`config.mk`:
```
export PLATFORM = asap7
export DESIGN_NAME = ifu_fetch
export DESIGN_NICKNAME = d
export VERILOG_FILES = /design/src/rtl/ifu_fetch.sv
export SDC_FILE = /design/constraint.sdc
export NUM_CORES = 1
export LEC_CHECK = 0
export ABC_CLOCK_PERIOD_IN_PS = 796
export BUFFER_PORTS_ARGS = -buffer_cell BUFx3_ASAP7_75t_R
export CORE_ASPECT_RATIO = 0.7
export CORE_UTILIZATION = 45
export CORNER = TC
export CTS_CLUSTER_SIZE = 12
export DETAILED_ROUTE_END_ITERATION = 10
export PLACE_DENSITY_LB_ADDON = 0.12
export SETUP_SLACK_MARGIN = 20.0
export SLEW_MARGIN = 20
export SYNTH_ARGS = -nofsm -noshare
export SYNTH_HDL_FRONTEND = slang
export SYNTH_SLANG_ARGS = --single-unit
```
`constraint.sdc`:
```
# times in ps, capacitances in fF
create_clock -name clk -period 796 [get_ports clk]
set_input_delay 79.6 -clock clk [delete_from_list [all_inputs] [get_ports clk]]
set_output_delay 79.6 -clock clk [all_outputs]
set_load 5 [all_outputs]
```
`src/rtl/ifu_fetch.sv`:
```
// ifu_fetch: instruction fetch stage between the PC register and decode.
// Keeps at most one memory read in flight and hands each word to decode.
module ifu_fetch #(
  parameter int unsigned WIDTH    = 32,
  parameter logic [31:0] NOP_INST = 32'h0000_0013
) (
  input  logic             clk,
  input  logic             rst,
  input  logic [WIDTH-1:0] pc,
  output logic             pc_en,
  input  logic             flush,
  output logic             mem_req_valid,
  input  logic             mem_req_ready,
  output logic [WIDTH-1:0] mem_req_addr,
  input  logic             mem_rsp_valid,
  input  logic [31:0]      mem_rsp_data,
  input  logic             mem_rsp_err,
  output logic             inst_valid,
  input  logic             inst_ready,
  output logic [31:0]      inst,
  output logic [WIDTH-1:0] inst_pc,
  output logic             inst_fault
);

  typedef enum logic [2:0] {
    S_IDLE,
    S_REQ,
    S_WAIT,
    S_DRAIN,
    S_HOLD
  } state_e;

  state_e           state_q;
  logic [WIDTH-1:0] req_pc_q;
  logic [31:0]      inst_q;
  logic [WIDTH-1:0] inst_pc_q;
  logic             inst_fault_q;

  logic req_fire;
  logic in_req;
  logic in_hold;

  assign in_req   = (state_q == S_REQ);
  assign in_hold  = (state_q == S_HOLD);
  assign req_fire = in_req & mem_req_ready;

  // Valids are pure state decodes so decode and memory never see
  // a combinational loop back through their ready inputs.
  assign mem_req_valid = in_req;
  assign mem_req_addr  = pc;
  assign inst_valid    = in_hold;
  assign pc_en         = in_hold & inst_ready & ~flush;

  assign inst       = inst_q;
  assign inst_pc    = inst_pc_q;
  assign inst_fault = inst_fault_q;

  always_ff @(posedge clk or posedge rst) begin
    if (rst) begin
      state_q      <= S_IDLE;
      req_pc_q     <= '0;
      inst_q       <= '0;
      inst_pc_q    <= '0;
      inst_fault_q <= 1'b0;
    end else begin
      unique case (state_q)
        S_IDLE: begin
          state_q <= S_REQ;
        end
        S_REQ: begin
          if (req_fire) begin
            if (flush) begin
              state_q <= S_DRAIN;
            end else begin
              req_pc_q <= pc;
              state_q  <= S_WAIT;
            end
          end else if (flush) begin
            state_q <= S_IDLE;
          end
        end
        S_WAIT: begin
          if (mem_rsp_valid) begin
            if (flush) begin
              state_q <= S_IDLE;
            end else begin
              inst_q       <= mem_rsp_err ? NOP_INST
                                          : mem_rsp_data;
              inst_pc_q    <= req_pc_q;
              inst_fault_q <= mem_rsp_err;
              state_q      <= S_HOLD;
            end
          end else if (flush) begin
            state_q <= S_DRAIN;
          end
        end
        // The owed response must be swallowed even if redirected again.
        S_DRAIN: begin
          if (mem_rsp_valid) begin
            state_q <= S_IDLE;
          end
        end
        S_HOLD: begin
          if (flush) begin
            state_q <= S_IDLE;
          end else if (inst_ready) begin
            state_q <= S_REQ;
          end
        end
        default: begin
          state_q <= S_IDLE;
        end
      endcase
    end
  end

endmodule

```
; ---- Yosys cells after proc, flatten, opt, wreduce, memory -nomap -nowiden
; Cells that the tools add are included.
[totals]
reg_bits = 100
in_bits = 71
out_inout_bits = 100
word_cells = 32
[op_classes]
n_eq_ne = 8
mux = 11
n_bitwise = 4
n_reduce_logical = 4
[op_table]
columns = operator, count
row1 = 32-bit two-way mux, 1
row2 = 3-bit two-way mux, 8
row3 = 3-bit case mux with 5 select lines, 1
row4 = 3-bit != test (second input constant), 3
row5 = 3-bit by 2-bit == test with 1-bit output (second input constant), 2
row6 = 3-bit AND reduction, 2
row7 = 4-bit AND reduction, 1
row8 = 1-bit AND, 3
row9 = 3-bit by 1-bit == test with 1-bit output (second input constant), 1
row10 = 3-bit == test (second input constant), 1
row11 = 3-bit zero test, 1
row12 = 2-bit != test (second input constant), 1
row13 = 1-bit two-way mux, 1
row14 = 1-bit NOT, 1

; ---- Logic depth before layout (Yosys ltp)
; Gate-level depths: netlist of the first run.
[depth]
depth_word = 4
ltp_mapped = 7
ltp_nobuf = 5

; ---- Worst setup path after synthesis of the first run
; Ideal clock, no wire load.
[synth_timing]
kind = reg2out
from = reg state_q[0]
to = out pc_en
arrival_ps = 172.4
required_ps = 716.4
slack_ps = 544.0
path_stages_with_launch = 5
n_path_buf = 1
path_cell_list = DFFASRHQNx1 > BUFx3 > NAND2x1 > NOR2x1 > AND3x1
[synth_between]
elab_chain_len = 3
[synth_rtl]
columns = item, line
row1 = from (decl), 33  ; state_e state_q;
row2 = from (signal assigned), 60  ; state_q <= S_IDLE;
row3 = from (signal assigned), 68  ; state_q <= S_REQ;
row4 = from (signal assigned), 73  ; state_q <= S_DRAIN;
row5 = 3-bit == test, 44  ; assign in_hold = (state_q == S_HOLD);
row6 = named net inst_valid, 18  ; output logic inst_valid,
row7 = 1-bit AND (2 in series), 52  ; assign pc_en = in_hold & inst_ready & ~flush;
row8 = to (decl), 10  ; output logic pc_en,
; The timed path passes the listed nets, and every way through them passes these cells.

; ---- Final worst setup path of the first run
[layout_timing]
from = reg state_q[1]
to = reg inst_q[25] (netlist: inst[25])
[layout_between]
elab_chain_len = 2
[layout_rtl]
columns = item, line
row1 = 3-bit by 2-bit == test with 1-bit output, 66  ; unique case (state_q)
row2 = 3-bit AND reduction (no line), --
row3 = to (signal assigned), 87  ; inst_q <= mem_rsp_err ? NOP_INST
row4 = to (decl), 35  ; logic [31:0] inst_q;
; No other way between the ends.
; A chain may end at the register's enable or synchronous reset.

==> results.sh, run 1 <==
export IMPL_grt_overflow=0
export IMPL_num_rows=37
export IMPL_synth_area_um2=67.24
export IMPL_period_needed_ps=423.1
export IMPL_coreArea_um2=145.7
export IMPL_cp_num_buf_inv=2
export IMPL_ctsResizeCount=0
export IMPL_place_ws_ps=368.0
export IMPL_multi_input_comb_area_um2=20.73
export IMPL_synth_most_common_cell="DFFASRHQNx1"
export IMPL_finalWeightedCongestion=0.5228
export IMPL_p_clk_share_pct=11.2
export IMPL_combPwrFrac_pct=48.5
export IMPL_p_seq_share_pct=40.3
export IMPL_ys_top_cells_by_area="DFFASRHQNx1, OA21x2, NAND2x1"
export IMPL_tightest_slew_ps=246.5
export IMPL_grt_pass1_wl_mm=2.094
export IMPL_skew_ps=4.120
export IMPL_clk_pin_slew_ps=28
export IMPL_synth_area_per_cell_um2=0.1491
export IMPL_hold_class="input port to flip-flop"
export IMPL_io_buffers=170
export IMPL_timing_final_max_slew_violations=0
export IMPL_critical_path_class="flip-flop to flip-flop"
export IMPL_final_area_um2=85.50
export IMPL_post_route_period_util_pct=53.15
export IMPL_cts_inserted_buffers=9
export IMPL_routed_wl_m3_um=596
export IMPL_initial_core_util_pct=46.17
export IMPL_final_net_count=749
export IMPL_critPathRequiredTime_ps=846
export IMPL_crit_arrival_ps=473
export IMPL_slowest_delay_ps=115
export IMPL_dr_pass1_iters=2
export IMPL_power_density_nw_per_um2=8304
export IMPL_final_core_util_pct=58.70
export IMPL_cts_root_buf="BUFx4"
export IMPL_synth_main_ff_cell="DFFASRHQNx1"
export IMPL_antennaDiodeCount=0
export IMPL_dieArea_um2=203.1
export IMPL_status="complete, no violations"
export IMPL_slew_headroom_pct=22.98
export IMPL_end_kind="flip-flop"
export IMPL_yosys_warnings=1
export IMPL_htreeDepth=3
export IMPL_final_setup_viol_count=0
export IMPL_route_vias_total=4627
export IMPL_setup_tns_ps=0
export IMPL_p_switching_uw=273.7
export IMPL_rsz0062_at_grt="false"
export IMPL_cts_sinks=100
export IMPL_clock_path_buffers=2
export IMPL_register_area_um2=37.91
export IMPL_cts_setup_buffers=0
export IMPL_setup_ws_ps=372.9
export IMPL_fp_dieH_um=12.23
export IMPL_grt_pass1_vias=4506
export IMPL_cp_slowest_cell="AND5x2"
export IMPL_synth_top_area_share_pct=56.37
export IMPL_ctsHoldBuffers=0
export IMPL_design_power_total_uw=710.0
export IMPL_swShare_pct=38.55
export IMPL_synthCells=451
export IMPL_path_delay_family="simple AND/OR/NAND/NOR gates"
export IMPL_drt_iter0_drc=95
export IMPL_peakVddDrop_mv=2.071
export IMPL_drv_cap=0
export IMPL_antenna_left=0
export IMPL_postPlaceCellArea_um2=83.59
export IMPL_internal_power_uw=436.3
export IMPL_crit_fanout=51
export IMPL_m4_length_um=130
export IMPL_whs_ps=18.86
export IMPL_place_hpwl_um=951.8
export IMPL_die_w_um=16.61
export IMPL_synth_seq_area_share_pct=56.37
export IMPL_synth_cell_types=24
export IMPL_async_flop_share_pct=100.0
export IMPL_insertion_delay_ps=66
export IMPL_place_inst=739
export IMPL_wl_m2_um=493
export IMPL_fillCellCount=816
export IMPL_synth_largest_area_cell="DFFASRHQNx1"
export IMPL_synthTopCellsByCount="DFFASRHQNx1, OA21x2, INVx1, NAND2x1, BUFx2"
export IMPL_drive_above_1_share_pct=40.85
export IMPL_grt_max_degree=65
export IMPL_cp_start_kind="flip-flop"
export IMPL_syn_to_final_growth_pct=27.15
export IMPL_grt_use_total_pct=7.973
export IMPL_worstPathCellList="INVx3, AND5x2, BUFx3, AND3x1, AO21x1"
export IMPL_p_leak_nw=62.03
export IMPL_drc=0
export IMPL_wirelength_mm=1.312
export IMPL_synth_seq_cells=100
export IMPL_fin_cells=757
export IMPL_hold_viol=0
export IMPL_cts_tree="built"
export IMPL_wl_per_cell_um=1.733
export IMPL_fmax_ghz=2.364
export IMPL_viasPerCell=6.112
export IMPL_io_pin_count=171
## registers in the layout, summed over array words and instances (netlist names)
register    count
inst           32
inst_pc        32
req_pc_q       32
state_q         3
inst_fault      1
## power by group through the flow
stage / logic (mW) / clock network, mW / registers (mW)
global placement: 0.344 / 0 / 0.291
detailed placement: 0.346 / 0 / 0.291
floorplan: 0.259 / 0 / 0.285
CTS: 0.347 / 0.0817 / 0.287
global route: 0.359 / 0.0858 / 0.290
finish: 0.344 / 0.0796 / 0.286
## area by class of cell
class,instances,share of cell area [%]
clock buffer,11,1.398
sequential,100,44.34
tie,100,5.116
inverter,73,3.837
tap,74,2.524
multi-input combinational,219,24.25
timing repair buffer,175,18.04
clock inverter,5,0.4945
## per-layer routing
layer / global-route usage, % / vias to the layer above / share of wire, %
M6: 0 / 0 / 0
M7: 0 / - / 0
M3: 14.92 / 286 / 45
M4: 4.086 / 113 / 9.9
M5: 3.486 / 0 / 7.0
M1: - / 1733 / -
M2: 17.11 / 2495 / 38
## path summary, 6_finish.rpt
check | startpoint | endpoint | slack (ps) | cells after the start
max | state_q[1] | inst[25] | 373 | 5
min | inst_ready | state_q[2] | 19 | 2
max reg2reg | state_q[1] | inst[25] | 373 | 5
min reg2reg | req_pc_q[10] | inst_pc[10] | 67 | 2
max in group asynchronous | rst | inst[18] | 603 | 3
min in group asynchronous | rst | inst[1] | 41 | 2
## cell usage in the layout (no fill, tap or decap), drive strengths merged
cell	n
DFFASRHQN	100
OR5	2
BUF	186
OA21	71
AO21	30
NAND2	68
OR4	1
AND4	1
AND3	33
TIEHI	100
OAI21	2
INV	78
AOI21	1
AND5	1
OR2	1
NOR2	3
OR3	5
## worst reg2reg max path: cells and delay by family (launching register included)
kind	cells	stage delay (ps)
buffers and inverters	2	128
AND/OR/NAND/NOR	2	166
flip-flops	1	96
AO/OA/AOI/OAI	1	18
## kinds of logic after synthesis
kind of cell / after synthesis / synth area share (%)
buffers and inverters: 131 / 12.73
DFF: 100 / 56.37
other: 1 / 0.06505
and+or+nand+nor: 115 / 15.39
AOI/OAI and AO/OA: 104 / 15.44
Power figures use the tool's default switching activity.
==> run 2: changes to the inputs <==
--- a/config.mk
+++ b/config.mk
@@ -5,7 +5,7 @@
 export SDC_FILE = /design/constraint.sdc
 export NUM_CORES = 1
 export LEC_CHECK = 0
-export ABC_CLOCK_PERIOD_IN_PS = 796
+export ABC_CLOCK_PERIOD_IN_PS = 410
 export BUFFER_PORTS_ARGS = -buffer_cell BUFx3_ASAP7_75t_R
 export CORE_ASPECT_RATIO = 0.7
 export CORE_UTILIZATION = 45
==> constraint.sdc (replaced) <==
# times in ps, capacitances in fF
create_clock -name clk -period 410 [get_ports clk]
set_input_delay 41 -clock clk [delete_from_list [all_inputs] [get_ports clk]]
set_output_delay 41 -clock clk [all_outputs]
set_load 5 [all_outputs]
==> results.sh, run 2 (synthesis gave the netlist of run 1 again) <==
export IMPL_dieArea_um2=203.1
export IMPL_slew_headroom_pct=31.11
export IMPL_final_core_util_pct=62.17
export IMPL_dr_pass1_iters=3
export IMPL_final_cell_mix="BUFx3, DFFASRHQNx1, TIEHIx1"
export IMPL_p_switching_uw=536.3
export IMPL_drt_iter0_drc=76
export IMPL_cts_sinks=100
export IMPL_cts_root_buf="BUFx4"
export IMPL_cts_inserted_buffers=9
export IMPL_antennaDiodeCount=0
export IMPL_period_needed_ps=330.1
export IMPL_post_route_period_util_pct=80.51
export IMPL_grt_pass1_wl_mm=2.256
export IMPL_cp_num_buf_inv=2
export IMPL_fmax_ghz=3.029
export IMPL_place_hpwl_um=982.4
export IMPL_final_setup_viol_count=0
export IMPL_cts_tree="built"
export IMPL_io_pin_count=171
export IMPL_peakVddDrop_mv=4.581
export IMPL_route_vias_total=4921
export IMPL_multi_input_comb_area_um2=20.73
export IMPL_grt_max_degree=52
export IMPL_internal_power_uw=860.1
export IMPL_cp_start_kind="flip-flop"
export IMPL_num_rows=37
export IMPL_syn_to_final_growth_pct=34.67
export IMPL_ctsResizeCount=0
export IMPL_drv_cap=0
export IMPL_whs_ps=8.299
export IMPL_wl_per_cell_um=1.722
export IMPL_wirelength_mm=1.419
export IMPL_finalWeightedCongestion=0.5328
export IMPL_hold_class="input port to flip-flop"
export IMPL_initial_core_util_pct=46.17
export IMPL_fillCellCount=773
export IMPL_critPathRequiredTime_ps=459
export IMPL_register_area_um2=37.91
export IMPL_routed_wl_m3_um=669
export IMPL_m4_length_um=133
export IMPL_grt_overflow=0
export IMPL_hold_viol=0
export IMPL_insertion_delay_ps=67
export IMPL_path_delay_family="simple AND/OR/NAND/NOR gates"
export IMPL_htreeDepth=3
export IMPL_swShare_pct=38.40
export IMPL_clk_pin_slew_ps=30
export IMPL_die_w_um=16.61
export IMPL_end_kind="flip-flop"
export IMPL_fp_dieH_um=12.23
export IMPL_grt_use_total_pct=8.597
export IMPL_rsz0062_at_grt="false"
export IMPL_combPwrFrac_pct=48.7
export IMPL_antenna_left=0
export IMPL_slowest_delay_ps=94
export IMPL_drc=0
export IMPL_setup_tns_ps=0
export IMPL_critical_path_class="flip-flop to flip-flop"
export IMPL_p_clk_share_pct=11.5
export IMPL_worstPathCellList="INVx3, OR5x1, BUFx3, NAND2x1, OA21x2"
export IMPL_p_leak_nw=67.11
export IMPL_crit_arrival_ps=379
export IMPL_cp_slowest_cell="DFFASRHQNx1"
export IMPL_coreArea_um2=145.7
export IMPL_crit_fanout=29
export IMPL_power_density_nw_per_um2=15420
export IMPL_wl_m2_um=525
export IMPL_grt_pass1_vias=4767
export IMPL_tightest_slew_ps=220.5
export IMPL_clock_path_buffers=2
export IMPL_status="complete, no violations"
export IMPL_mostFrequentLayoutCell="BUFx3"
export IMPL_timing_final_max_slew_violations=0
export IMPL_io_buffers=170
export IMPL_drive_above_1_share_pct=46.13
export IMPL_viasPerCell=5.972
export IMPL_skew_ps=4.834
export IMPL_p_seq_share_pct=39.9
export IMPL_final_net_count=816
run 2: routing by layer:
layer | vias up | global-route usage, % | part of all wire [%]
M5 | 0 | 3.506 | 6.3
M3 | 309 | 16.11 | 47
M1 | 1867 | - | -
M4 | 115 | 4.143 | 9.4
M2 | 2630 | 18.88 | 37
M6 | 0 | 0 | 0
M7 | - | 0 | 0
run 2: area by class of cell:
class,count,area share [%]
clock buffer,11,1.433
clock inverter,5,0.4508
inverter,73,3.623
multi-input combinational,219,22.89
sequential,100,41.86
tap,74,2.383
tie,100,4.830
timing repair buffer,242,22.52
run 2: stage by stage:
stage	power (mW)	area [um2]	setup slack, ps	cells
finish	1.396	90.56	79.90	824
global route	1.445	90.56	68.36	824
CTS	1.402	89.39	83.68	808
detailed placement	1.236	84.11	89.90	743
global placement	1.231	84.11	98.35	743
floorplan	1.056	71.57	103.7	550
run 2: worst min-delay path, delay by kind of cell:
kind | cells | cell delay (ps)
AO/OA/AOI/OAI | 1 | 22
buffers and inverters | 2 | 32
run 2: final timing paths:
| check | startpoint | to | slack (ps) | depth (start not counted) |
|---|---|---|---|---|
| max | state_q[1] | req_pc_q[23] | 80 | 5 |
| min | pc[7] | req_pc_q[7] | 8 | 3 |
| max reg2reg | state_q[1] | req_pc_q[23] | 80 | 5 |
| min reg2reg | req_pc_q[25] | inst_pc[25] | 68 | 2 |
| max in group asynchronous | rst | inst[21] | 267 | 4 |
| min in group asynchronous | rst | inst[27] | 13 | 3 |
run 2: what timing repair did:
action                    4_1_cts  5_1_grt
hold endpoints to repair       47       23
hold buffers                   49       16
setup buffers                   0        0
run 2: power by group through the flow:
| stage | Clock (mW) | Sequential (mW) | Combinational, mW |
|---|---|---|---|
| final | 0.160 | 0.557 | 0.680 |
| after global routing | 0.173 | 0.564 | 0.708 |
| after CTS | 0.164 | 0.557 | 0.681 |
| after detailed placement | 0 | 0.566 | 0.670 |
| after global placement | 0 | 0.566 | 0.665 |
| after floorplan | 0 | 0.553 | 0.503 |
==> run 3: changes to the inputs <==
--- a/config.mk
+++ b/config.mk
@@ -5,7 +5,7 @@
 export SDC_FILE = /design/constraint.sdc
 export NUM_CORES = 1
 export LEC_CHECK = 0
-export ABC_CLOCK_PERIOD_IN_PS = 410
+export ABC_CLOCK_PERIOD_IN_PS = 310
 export BUFFER_PORTS_ARGS = -buffer_cell BUFx3_ASAP7_75t_R
 export CORE_ASPECT_RATIO = 0.7
 export CORE_UTILIZATION = 45
==> constraint.sdc (replaced) <==
# times in ps, capacitances in fF
create_clock -name clk -period 310 [get_ports clk]
set_input_delay 31 -clock clk [delete_from_list [all_inputs] [get_ports clk]]
set_output_delay 31 -clock clk [all_outputs]
set_load 5 [all_outputs]
==> results.sh, run 3 (synthesis gave the netlist of run 1 again) <==
export IMPL_drt_iter0_drc=81
export IMPL_hold_viol=0
export IMPL_grt_pass1_vias=5013
export IMPL_num_rows=37
export IMPL_crit_arrival_ps=334
export IMPL_cts_root_buf="BUFx4"
export IMPL_cts_inserted_buffers=9
export IMPL_wl_m2_um=521
export IMPL_antennaDiodeCount=0
export IMPL_die_w_um=16.61
export IMPL_setup_ws_ps=37.84
export IMPL_wl_per_cell_um=1.657
export IMPL_io_pin_count=171
export IMPL_grt_use_total_pct=8.684
export IMPL_grt_pass1_wl_mm=2.290
export IMPL_peakVddDrop_mv=5.836
export IMPL_dieArea_um2=203.1
export IMPL_finalWeightedCongestion=0.5446
export IMPL_place_hpwl_um=993.7
export IMPL_insertion_delay_ps=66
export IMPL_rsz0062_at_grt="false"
export IMPL_antenna_left=0
export IMPL_setup_tns_ps=0
export IMPL_crit_fanout=18
export IMPL_timing_final_max_slew_violations=0
export IMPL_dr_pass1_iters=3
export IMPL_place_ws_ps=52.93
export IMPL_htreeDepth=3
export IMPL_final_setup_viol_count=0
export IMPL_grt_overflow=0
export IMPL_hold_depth=4
export IMPL_cts_tree="built"
export IMPL_final_net_count=864
export IMPL_final_area_um2=94.11
export IMPL_r2r_cells=5
export IMPL_clock_path_buffers=2
export IMPL_drv_cap=0
export IMPL_mostFrequentLayoutCell="BUFx3"
export IMPL_status="complete, no violations"
export IMPL_critical_path_class="flip-flop to flip-flop"
export IMPL_grt_max_degree=65
export IMPL_final_core_util_pct=64.61
export IMPL_period_needed_ps=272.2
export IMPL_initial_core_util_pct=46.17
export IMPL_tightest_slew_ps=144.3
export IMPL_wirelength_mm=1.442
export IMPL_post_route_period_util_pct=87.79
export IMPL_skew_ps=4.157
export IMPL_fmax_ghz=3.674
export IMPL_clk_pin_slew_ps=27
export IMPL_drc=0
export IMPL_cp_start_kind="flip-flop"
export IMPL_critPathRequiredTime_ps=372
export IMPL_slew_headroom_pct=54.92
export IMPL_drive_above_1_share_pct=49.50
export IMPL_final_cell_mix="BUFx3, BUFx2, DFFASRHQNx1, TIEHIx1, OA21x2"
export IMPL_routed_wl_m3_um=683
export IMPL_route_vias_total=5200
export IMPL_end_kind="flip-flop"
export IMPL_m4_length_um=144
export IMPL_syn_to_final_growth_pct=39.96
export IMPL_viasPerCell=5.977
export IMPL_fp_dieH_um=12.23
export IMPL_power_density_nw_per_um2=19740
export IMPL_p_leak_nw=70.98
export IMPL_io_buffers=170
export IMPL_hold_class="input port to flip-flop"
export IMPL_cts_sinks=100
export IMPL_postPlaceCellArea_um2=84.67
export IMPL_coreArea_um2=145.7
==> run 3: report_power, final <==
part           total [mW]  internal [mW]  switching (mW)
sequential          0.727          0.640          0.0875
clock               0.194         0.0716           0.122
combinational       0.937          0.432           0.505
total                1.86           1.14           0.714
==> run 3: per-layer routing <==
layer	GRT usage (%)	vias to the layer above	share of wire, %
M3	16.58	346	47
M5	4.015	0	6.4
M6	0	0	0
M4	3.818	110	10
M7	0	-	0
M2	18.66	2783	36
M1	-	1961	-
==> run 3: final cells by class <==
cell class,count,area (um2)
clock inverters,4,0.3062
fillers,773,51.54
multi-input cells,219,20.85
clock buffers,10,1.123
flip-flops and latches,100,37.91
repair buffers,290,24.12
tie cells,100,4.374
well taps,74,2.158
inverters,73,3.281
==> run 3: worst paths after layout <==
kind | endpoint | startpoint | slack [ps]
worst min-delay path | inst[17] | mem_rsp_data[17] | 9
min in group asynchronous | state_q[1] | rst | 19
max in group asynchronous | req_pc_q[14] | rst | 192
worst min register to register | inst_pc[23] | req_pc_q[23] | 68
worst max register to register | inst[21] | state_q[0] | 38
worst max-delay path | inst[21] | state_q[0] | 38
==> run 3: per-stage QoR <==
| stage | std cells | power (mW) | hold slack, ps |
|---|---|---|---|
| final | 870 | 1.858 | 9.234 |
| after global routing | 870 | 1.918 | 3.858 |
| after CTS | 860 | 1.859 | 0.05766 |
| after detailed placement | 748 | 1.645 | 45.20 |
| after global placement | 748 | 1.636 | 44.98 |
| after floorplan | 550 | 1.395 | 27.37 |
==> run 3: critical path, cell delays in order, from the launching register on <==
cell and delay, ps:
DFFASRHQNx1 63, BUFx3 22, INVx2 10, OR5x1 87, BUFx3 53, AO21x1 28
==> run 3: repair_timing <==
action                                  in CTS  in global routing
hold buffers                                97                  9
setup buffers                                1                  1
endpoints found under the setup margin       1                 16
pin swaps                                    0                  0
gates resized for setup                      0                  2
endpoints found under the hold margin      104                  7
cloned                                       0                  0
